===== src/rtl/snitch_icache_refill_handler.sv =====
// Refill back end of the instruction cache: returns lookup hits to the fetch
// side, tracks misses in a small pending table (merging secondary misses to
// the same line), requests refills and writes returned lines into the lookup
// banks while forwarding them to every merged requester.
module snitch_icache_refill_handler #(
  parameter int unsigned FETCH_AW      = 32,
  parameter int unsigned LINE_WIDTH    = 128,
  parameter int unsigned LINE_ALIGN    = 4,
  parameter int unsigned COUNT_ALIGN   = 5,
  parameter int unsigned SET_COUNT     = 2,
  parameter int unsigned ID_WIDTH      = 4,
  parameter int unsigned PENDING_COUNT = 2,
  parameter int unsigned SET_ALIGN     = $clog2(SET_COUNT),
  parameter int unsigned TAG_WIDTH     = FETCH_AW - LINE_ALIGN - COUNT_ALIGN,
  parameter int unsigned PIW           = $clog2(PENDING_COUNT)
) (
  input  logic                   clk_i,
  input  logic                   rst_ni,
  input  logic [FETCH_AW-1:0]    in_addr_i,
  input  logic [ID_WIDTH-1:0]    in_id_i,
  input  logic [SET_ALIGN-1:0]   in_set_i,
  input  logic                   in_hit_i,
  input  logic [LINE_WIDTH-1:0]  in_data_i,
  input  logic                   in_error_i,
  input  logic                   in_valid_i,
  output logic                   in_ready_o,
  output logic [LINE_WIDTH-1:0]  rsp_data_o,
  output logic                   rsp_error_o,
  output logic [ID_WIDTH-1:0]    rsp_id_o,
  output logic                   rsp_valid_o,
  input  logic                   rsp_ready_i,
  output logic [FETCH_AW-1:0]    refill_addr_o,
  output logic [PIW-1:0]         refill_id_o,
  output logic                   refill_valid_o,
  input  logic                   refill_ready_i,
  input  logic [LINE_WIDTH-1:0]  refill_data_i,
  input  logic                   refill_error_i,
  input  logic [PIW-1:0]         refill_id_i,
  input  logic                   refill_valid_i,
  output logic                   refill_ready_o,
  output logic [COUNT_ALIGN-1:0] write_addr_o,
  output logic [SET_ALIGN-1:0]   write_set_o,
  output logic [LINE_WIDTH-1:0]  write_data_o,
  output logic [TAG_WIDTH-1:0]   write_tag_o,
  output logic                   write_error_o,
  output logic                   write_valid_o,
  input  logic                   write_ready_i
);

  localparam int unsigned LAW = FETCH_AW - LINE_ALIGN;

  typedef enum logic {IDLE, BUSY} ret_state_e;

  // Pending table
  logic [PENDING_COUNT-1:0] pend_valid_q;
  logic [PENDING_COUNT-1:0] pend_ret_q;
  logic [LAW-1:0]           pend_addr_q [PENDING_COUNT];
  logic [ID_WIDTH-1:0]      pend_mask_q [PENDING_COUNT];

  // Return FSM
  ret_state_e             state_q;
  logic                   ret_ready_q;
  logic [LINE_WIDTH-1:0]  ret_data_q;
  logic                   ret_error_q;
  logic [PIW-1:0]         ret_id_q;
  logic                   write_done_q;
  logic                   rsp_done_q;
  logic [SET_ALIGN-1:0]   victim_q;

  // Output register
  logic                   rsp_valid_q;
  logic [LINE_WIDTH-1:0]  rsp_data_q;
  logic                   rsp_error_q;
  logic [ID_WIDTH-1:0]    rsp_id_q;

  logic [LAW-1:0] in_line;
  logic           match_found;
  logic [PIW-1:0] match_idx;
  logic           free_found;
  logic [PIW-1:0] free_idx;
  logic           is_hit, is_miss, merge, alloc_req, alloc_hs;
  logic           can_load, fsm_rsp_load, hit_accept;
  logic           ret_accept, write_hs, ret_exit;
  logic           unused_bits;

  assign in_line     = in_addr_i[FETCH_AW-1:LINE_ALIGN];
  assign unused_bits = ^{in_set_i, in_addr_i[LINE_ALIGN-1:0]};

  // Search the table for a mergeable entry and for the lowest free slot
  always_comb begin
    match_found = 1'b0;
    match_idx   = '0;
    free_found  = 1'b0;
    free_idx    = '0;
    for (int i = PENDING_COUNT - 1; i >= 0; i--) begin
      if (pend_valid_q[i] && !pend_ret_q[i] && pend_addr_q[i] == in_line) begin
        match_found = 1'b1;
        match_idx   = PIW'(i);
      end
      if (!pend_valid_q[i]) begin
        free_found = 1'b1;
        free_idx   = PIW'(i);
      end
    end
  end

  assign is_hit       = in_valid_i & in_hit_i;
  assign is_miss      = in_valid_i & ~in_hit_i;
  assign merge        = is_miss & match_found;
  assign alloc_req    = is_miss & ~match_found & free_found;
  assign alloc_hs     = alloc_req & refill_ready_i;

  assign can_load     = ~rsp_valid_q | rsp_ready_i;
  assign fsm_rsp_load = (state_q == BUSY) & ~rsp_done_q & can_load;
  assign hit_accept   = is_hit & can_load & ~fsm_rsp_load;

  assign in_ready_o     = hit_accept | merge | alloc_hs;
  assign refill_valid_o = alloc_req;
  assign refill_addr_o  = {in_line, {LINE_ALIGN{1'b0}}};
  assign refill_id_o    = free_idx;

  assign refill_ready_o = ret_ready_q;
  assign ret_accept     = ret_ready_q & refill_valid_i;
  assign write_valid_o  = (state_q == BUSY) & ~write_done_q;
  assign write_hs       = write_valid_o & write_ready_i;
  assign ret_exit       = (state_q == BUSY) & (write_done_q | write_hs) &
                          (rsp_done_q | fsm_rsp_load);

  assign write_addr_o  = pend_addr_q[ret_id_q][COUNT_ALIGN-1:0];
  assign write_tag_o   = pend_addr_q[ret_id_q][LAW-1:COUNT_ALIGN];
  assign write_set_o   = victim_q;
  assign write_data_o  = ret_data_q;
  assign write_error_o = ret_error_q;

  assign rsp_valid_o = rsp_valid_q;
  assign rsp_data_o  = rsp_data_q;
  assign rsp_error_o = rsp_error_q;
  assign rsp_id_o    = rsp_id_q;

  // Pending table: allocate on refill handshake, merge, freeze on return, free on exit
  always_ff @(posedge clk_i or negedge rst_ni) begin
    if (!rst_ni) begin
      pend_valid_q <= '0;
      pend_ret_q   <= '0;
      for (int i = 0; i < PENDING_COUNT; i++) begin
        pend_addr_q[i] <= '0;
        pend_mask_q[i] <= '0;
      end
    end else begin
      for (int i = 0; i < PENDING_COUNT; i++) begin
        if (ret_exit && ret_id_q == PIW'(i)) begin
          pend_valid_q[i] <= 1'b0;
          pend_ret_q[i]   <= 1'b0;
        end
        if (ret_accept && refill_id_i == PIW'(i)) begin
          pend_ret_q[i] <= 1'b1;
        end
        if (merge && match_idx == PIW'(i)) begin
          pend_mask_q[i] <= pend_mask_q[i] | in_id_i;
        end
        if (alloc_hs && free_idx == PIW'(i)) begin
          pend_valid_q[i] <= 1'b1;
          pend_ret_q[i]   <= 1'b0;
          pend_addr_q[i]  <= in_line;
          pend_mask_q[i]  <= in_id_i;
        end
      end
    end
  end

  // Return FSM: latch a refill line, then write it to the banks and respond
  always_ff @(posedge clk_i or negedge rst_ni) begin
    if (!rst_ni) begin
      state_q      <= IDLE;
      ret_ready_q  <= 1'b0;
      ret_data_q   <= '0;
      ret_error_q  <= 1'b0;
      ret_id_q     <= '0;
      write_done_q <= 1'b0;
      rsp_done_q   <= 1'b0;
      victim_q     <= '0;
    end else begin
      if (write_hs) begin
        victim_q <= (victim_q == SET_ALIGN'(SET_COUNT - 1)) ? '0 : victim_q + 1'b1;
      end
      case (state_q)
        IDLE: begin
          ret_ready_q <= 1'b1;
          if (ret_accept) begin
            ret_data_q   <= refill_data_i;
            ret_error_q  <= refill_error_i;
            ret_id_q     <= refill_id_i;
            write_done_q <= 1'b0;
            rsp_done_q   <= 1'b0;
            ret_ready_q  <= 1'b0;
            state_q      <= BUSY;
          end
        end
        BUSY: begin
          if (write_hs)     write_done_q <= 1'b1;
          if (fsm_rsp_load) rsp_done_q   <= 1'b1;
          if (ret_exit) begin
            ret_ready_q <= 1'b1;
            state_q     <= IDLE;
          end
        end
        default: state_q <= IDLE;
      endcase
    end
  end

  // Output register: return FSM has priority over the hit path
  always_ff @(posedge clk_i or negedge rst_ni) begin
    if (!rst_ni) begin
      rsp_valid_q <= 1'b0;
      rsp_data_q  <= '0;
      rsp_error_q <= 1'b0;
      rsp_id_q    <= '0;
    end else if (can_load) begin
      if (fsm_rsp_load) begin
        rsp_valid_q <= 1'b1;
        rsp_data_q  <= ret_data_q;
        rsp_error_q <= ret_error_q;
        rsp_id_q    <= pend_mask_q[ret_id_q];
      end else if (hit_accept) begin
        rsp_valid_q <= 1'b1;
        rsp_data_q  <= in_data_i;
        rsp_error_q <= in_error_i;
        rsp_id_q    <= in_id_i;
      end else begin
        rsp_valid_q <= 1'b0;
      end
    end
  end

  // A refill response must name an entry that is actually pending
  refill_id_pending: assert property (
    @(posedge clk_i) disable iff (!rst_ni) ret_accept |-> pend_valid_q[refill_id_i]
  );

endmodule

===== config.mk =====
export PLATFORM = ihp-sg13g2
export DESIGN_NAME = snitch_icache_refill_handler
export DESIGN_NICKNAME = d
export VERILOG_FILES = /design/src/rtl/snitch_icache_refill_handler.sv
export SDC_FILE = /design/constraint.sdc
export NUM_CORES = 1
export LEC_CHECK = 0
export BUFFER_PORTS_ARGS = -buffer_cell sg13g2_buf_2
export CAP_MARGIN = 10
export CORE_MARGIN = 35
export CORE_UTILIZATION = 45
export DETAILED_ROUTE_END_ITERATION = 8
export PLACE_DENSITY = 0.75
export SLEW_MARGIN = 20
export SYNTH_ARGS = -nofsm -noshare
export SYNTH_HDL_FRONTEND = slang
export SYNTH_SLANG_ARGS = --single-unit

===== constraint.sdc =====
create_clock -name clk_i -period 3.05 [get_ports clk_i]
set_input_delay 0.4575 -clock clk_i [delete_from_list [all_inputs] [get_ports clk_i]]
set_output_delay 0.4575 -clock clk_i [all_outputs]
set_load 0.005 [all_outputs]

# Yosys cells after proc, flatten, opt, wreduce, memory -nomap -nowiden

Index checks and enable logic that the tools add are counted.

Flip-flop bits (word level): 337
Bits of input ports: 304
Output and inout port bits: 329

Add/sub/neg operators: 1
Magnitude comparators: 1
Equal/unequal tests: 6
Muxes and demuxes: 44
Bitwise operators: 34
Reductions and logical operators: 25

Operator list:

| kind                                                            | number |
|---|---|
| 128-bit two-way mux                                             | 2 |
| 28-bit two-way mux                                              | 3 |
| 28-bit equality test                                            | 2 |
| 4-bit two-way mux                                               | 9 |
| 1-bit two-way mux                                               | 26 |
| 1-bit AND                                                       | 15 |
| 1-bit logical AND                                               | 12 |
| 1-bit NOT                                                       | 11 |
| 2-bit nonzero test                                              | 5 |
| 4-bit OR                                                        | 2 |
| 1-bit one-hot mux with 2 select lines                           | 4 |
| 2-bit AND reduction                                             | 4 |
| 2-bit by 1-bit != test with 1-bit output, second input constant | 3 |
| 3-bit nonzero test                                              | 2 |
| 1-bit OR                                                        | 5 |
| 2-bit >= comparator, second input constant                      | 1 |
| 1-bit zero test                                                 | 2 |
| 2-bit != test, second input constant                            | 1 |
| 1-bit NOT with 2-bit output                                     | 1 |
| 1-bit adder, second input constant                              | 1 |

# Logic depth before layout (Yosys ltp)

Depth after elaboration: 11
Mapped depth: 9
Depth with buffers taken out: 6

# Least setup slack after synthesis

OpenSTA, ideal clock, no wires.

Path kind: input port to output port
Start: in rsp_ready_i
End: out in_ready_o
Data arrival time: 1.233 ns
Slack: 1.360 ns
Stages on the path: 9
Cell sequence: nand2b_1 > nand3b_1 > buf_2 > nor2b_1 > buf_2 > buf_2 > buf_2 > inv_1 > o21ai_1

Cells in the longest elaborated chain, start to end: 6
Elaborated cells between the ends (all ways): 7

Ends and longest elaborated chain:

| what                      | RTL line | RTL |
|---|---|---|
| start: declaration        | 31       | `input logic rsp_ready_i,` |
| 1-bit OR (*)              | 113      | `assign can_load = ~rsp_valid_q \| rsp_ready_i;` |
| 1-bit AND                 | 114      | `assign fsm_rsp_load = (state_q == BUSY) & ~rsp_done_q & can_load;` |
| 1-bit NOT                 | 115      | `assign hit_accept = is_hit & can_load & ~fsm_rsp_load;` |
| 1-bit AND (*)             | 115      |  |
| 1-bit OR (*) (2 in a row) | 117      | `assign in_ready_o = hit_accept \| merge \| alloc_hs;` |
| end: declaration          | 26       | `output logic in_ready_o,` |

Every way passes the cells marked *; elsewhere a longest branch is shown, timed or not.

# Worst setup path after layout

Start: in in_addr_i[10]
End: out in_ready_o

Cells in the longest elaborated chain, start to end: 9
Elaborated cells between the ends (all ways): 13

Ends and longest elaborated chain:

| what                   | RTL line | RTL |
|---|---|---|
| start: declaration     | 19       | `input logic [FETCH_AW-1:0] in_addr_i,` |
| 28-bit equality test   | 96       | `if (pend_valid_q[i] && !pend_ret_q[i] && pend_addr_q[i] == in_line) begin` |
| 1-bit logical AND      | 96       |  |
| 1-bit two-way mux      | 96       |  |
| 1-bit two-way mux (*)  | 96       |  |
| 1-bit NOT              | 110      | `assign alloc_req = is_miss & ~match_found & free_found;` |
| 1-bit AND (2 in a row) | 110      |  |
| 1-bit AND              | 111      | `assign alloc_hs = alloc_req & refill_ready_i;` |
| 1-bit OR (*)           | 117      |  |

Marks and branches as above.

==> run metrics <==
Synth Area per Inst 19.2 um^2; MaxCap Viol Count 0; Fin Hold WS 285 ps; CTS tree built; Tmin final 2230 ps; vias in the first global route 13,700; first-iteration detailed-routing DRC count 906; largest net degree at the start of global routing 9; Max VDD drop 0.00867 V; Core ar. 57,800 um^2; final net count between 2,000 and 2,500; first-pass GRT wire length between 100 and 150 mm; CTS Buf Count 52; initial antenna violation count 0; Top FF cell, synth dfrbpq_1; wire per inst 40.1 um; Post-Place Cell Area 32,500 um^2; RSZ-0062 raised after global routing no; Die Wd between 300 and 400 um; total inserted antenna cells 0; Worst EP arrival 1780 ps; fin crit share approximately 73%; Rel. slew slack about nine tenths; num tapcells 0; crit end category primary output; DR vias 13,300; Worst Skew approximately 9.5 ps; Final Cell Area 34,900 um^2; Pwr Density approximately 530 nW/um^2; CP max FO 5; footprint of the multi-input gates about 8200 um^2; initial core utilization a little under half; ANT nets after route 0; CTS max path bufs 3; DRT Wirelength 85.3 mm; total of warnings raised by yosys 1; Power, Total around 19 mW; share of layout cells above drive strength 1 32.3%; gr ovfl total 0; Post-CTS Repair Setup Buffers 0; leak pwr 1700 nW; RePlAce Congestion 0.639; sequential fraction of the synthesis area 62.2%; Die Y between 300 and 400 um; r2r worst-path depth 7; CP Launch Type primary input; hold_buf cts 0; Rows 63; Sequential Area 16,500 um^2; Yosys top cell area share 62.2%; final-layout fill cell count 2,897; Vias per Instance 6.24; hpwl dp 72.3 mm; final hold viol count 0; largest cells by area after synthesis dfrbpq_1, o21ai_1, mux2_1; H-tree Lvls 3; post-synthesis register bit count 337; I/O pin total about 630; area of the die 97,900 um^2; clock latency at the later pin of the worst-skew pair 320 ps; Synth area leader dfrbpq_1; drt first pass iters 5; status finished clean; Hold Crit Class register to register; Worst-Margin Slew 295 ps; Worst-path clk slew 30 ps; Max Freq between 400 and 500 MHz; final setup violation count 0; Hold Path Depth 2; clk sink count around 340; cells after synthesis 1,383; I/O Buffers around 620; Cell Area, Synth 26,600 um^2; cts repair resizes 0; remaining design rule violation count 0; data required time of the critical path 2590 ps; CTS root buffer buf_8; Slew Viols, Final 0; Layout area overhead 31.4%; kind of critical path primary input to primary output; max-fanout violation count 0; TNS Setup 0 ps; gr usage total 10.8%; Yosys cell types 27
==> layout make-up <==
type | count | area share, %
flip-flops and latches | 337 | 47.3
multi-input cells | 781 | 23.4
inverters | 142 | 2.21
tie cells | 4 | 0.0832
clock buffers | 58 | 6.97
clock inverters | 1 | 0.0156
repair buffers | 806 | 20.0
==> metrics by stage <==
| step | cells | utilization (%) | setup WS, ps |
|---|---|---|---|
| floorplan | 1386 | - | 1360 |
| global placement | 2070 | 56.1 | 846 |
| detailed placement | 2070 | 56.1 | 816 |
| CTS | 2129 | 60.4 | 854 |
| global route | 2129 | 60.4 | 735 |
| finish | 2129 | 60.4 | 816 |
==> cell usage after synthesis, types with 5 or more instances <==
master and instances:
a22oi_1 138, o21ai_1 282, inv_1 142, mux2_1 84, dfrbpq_1 337, nand2_1 145
nor2b_1 12, xor2_1 52, nor3_1 11, buf_1 101, nor2_1 11, buf_2 12
nor4_1 18, a21oi_1 5
==> metal layers <==
metal,wire [um],GRT usage [%],up-vias
Metal5,105,0.0488,-
Metal1,-,-,6479
Metal4,3080,0.292,2
Metal3,39300,18.0,429
Metal2,42800,25.5,6375
==> path summary, 6_finish.rpt <==
check                                      startpoint                      endpoint  slack [ps]
setup / recovery                        in_addr_i[10]                    in_ready_o         820
hold / removal             pend_mask_q[6]$_DFFE_PN0P_    pend_mask_q[6]$_DFFE_PN0P_         290
setup reg to reg           pend_addr_q[6]$_DFFE_PN0P_   pend_addr_q[36]$_DFFE_PN0P_        1100
hold reg to reg            pend_mask_q[6]$_DFFE_PN0P_    pend_mask_q[6]$_DFFE_PN0P_         290
max in group asynchronous                      rst_ni   pend_addr_q[14]$_DFFE_PN0P_        1820
min in group asynchronous                      rst_ni  write_data_o[64]$_DFFE_PN0P_         520
==> sequential cells by signal, indices dropped and copies added, names as in the netlist <==
signal	flops
rsp_id_o	4
write_done_q	1
pend_addr_q	56
write_data_o	128
rsp_done_q	1
write_error_o	1
pend_valid_q	2
pend_ret_q	2
pend_mask_q	8
rsp_error_o	1
ret_id_q	1
rsp_valid_o	1
rsp_data_o	128
write_set_o	1
refill_ready_o	1
state_q	1
==> cells in the final DEF, fill, tap and decap left out <==
cell and count:
xnor2_1 1, nor3_1 11, tielo 4, buf_1 178
nand3_1 4, mux2_1 84, xor2_1 52, a22oi_1 138
nor4_2 1, nand4_1 4, o21ai_1 282, nand3b_1 2
and2_1 4, nor4_1 18, nand2b_1 3, nor2_1 11
a21oi_1 5, dfrbpq_1 337, buf_16 49, nand2_1 145
buf_2 628, nor3_2 1, inv_1 143, or2_1 3
nor2b_1 12, buf_8 9
==> where the power goes <==
group          switching [mW]  internal (mW)
registers               0.802           8.86
logic                    2.82           2.26
clock network            1.30           2.54
total                    4.93           13.7
==> cells by family (layout without fill, tap and decap cells) <==
kind of cell,Yosys count,count (layout),synth area share [%]
xor gates and xnor gates,53,53,2.90
buffers and inverters,264,1007,7.06
muxes,84,84,5.74
and+or+nand+nor,219,219,6.67
AOI/OAI and AO/OA,425,425,15.4
DFF,337,337,62.2
other,1,4,0.0273
==> critical path: stages <==
cell and delay (ps):
buf_2 90, xor2_1 120, nor4_1 280, nand4_1 300
nor2_1 130, nor3_1 70, o21ai_1 180, buf_2 140
Power figures use the tool's default switching activity.
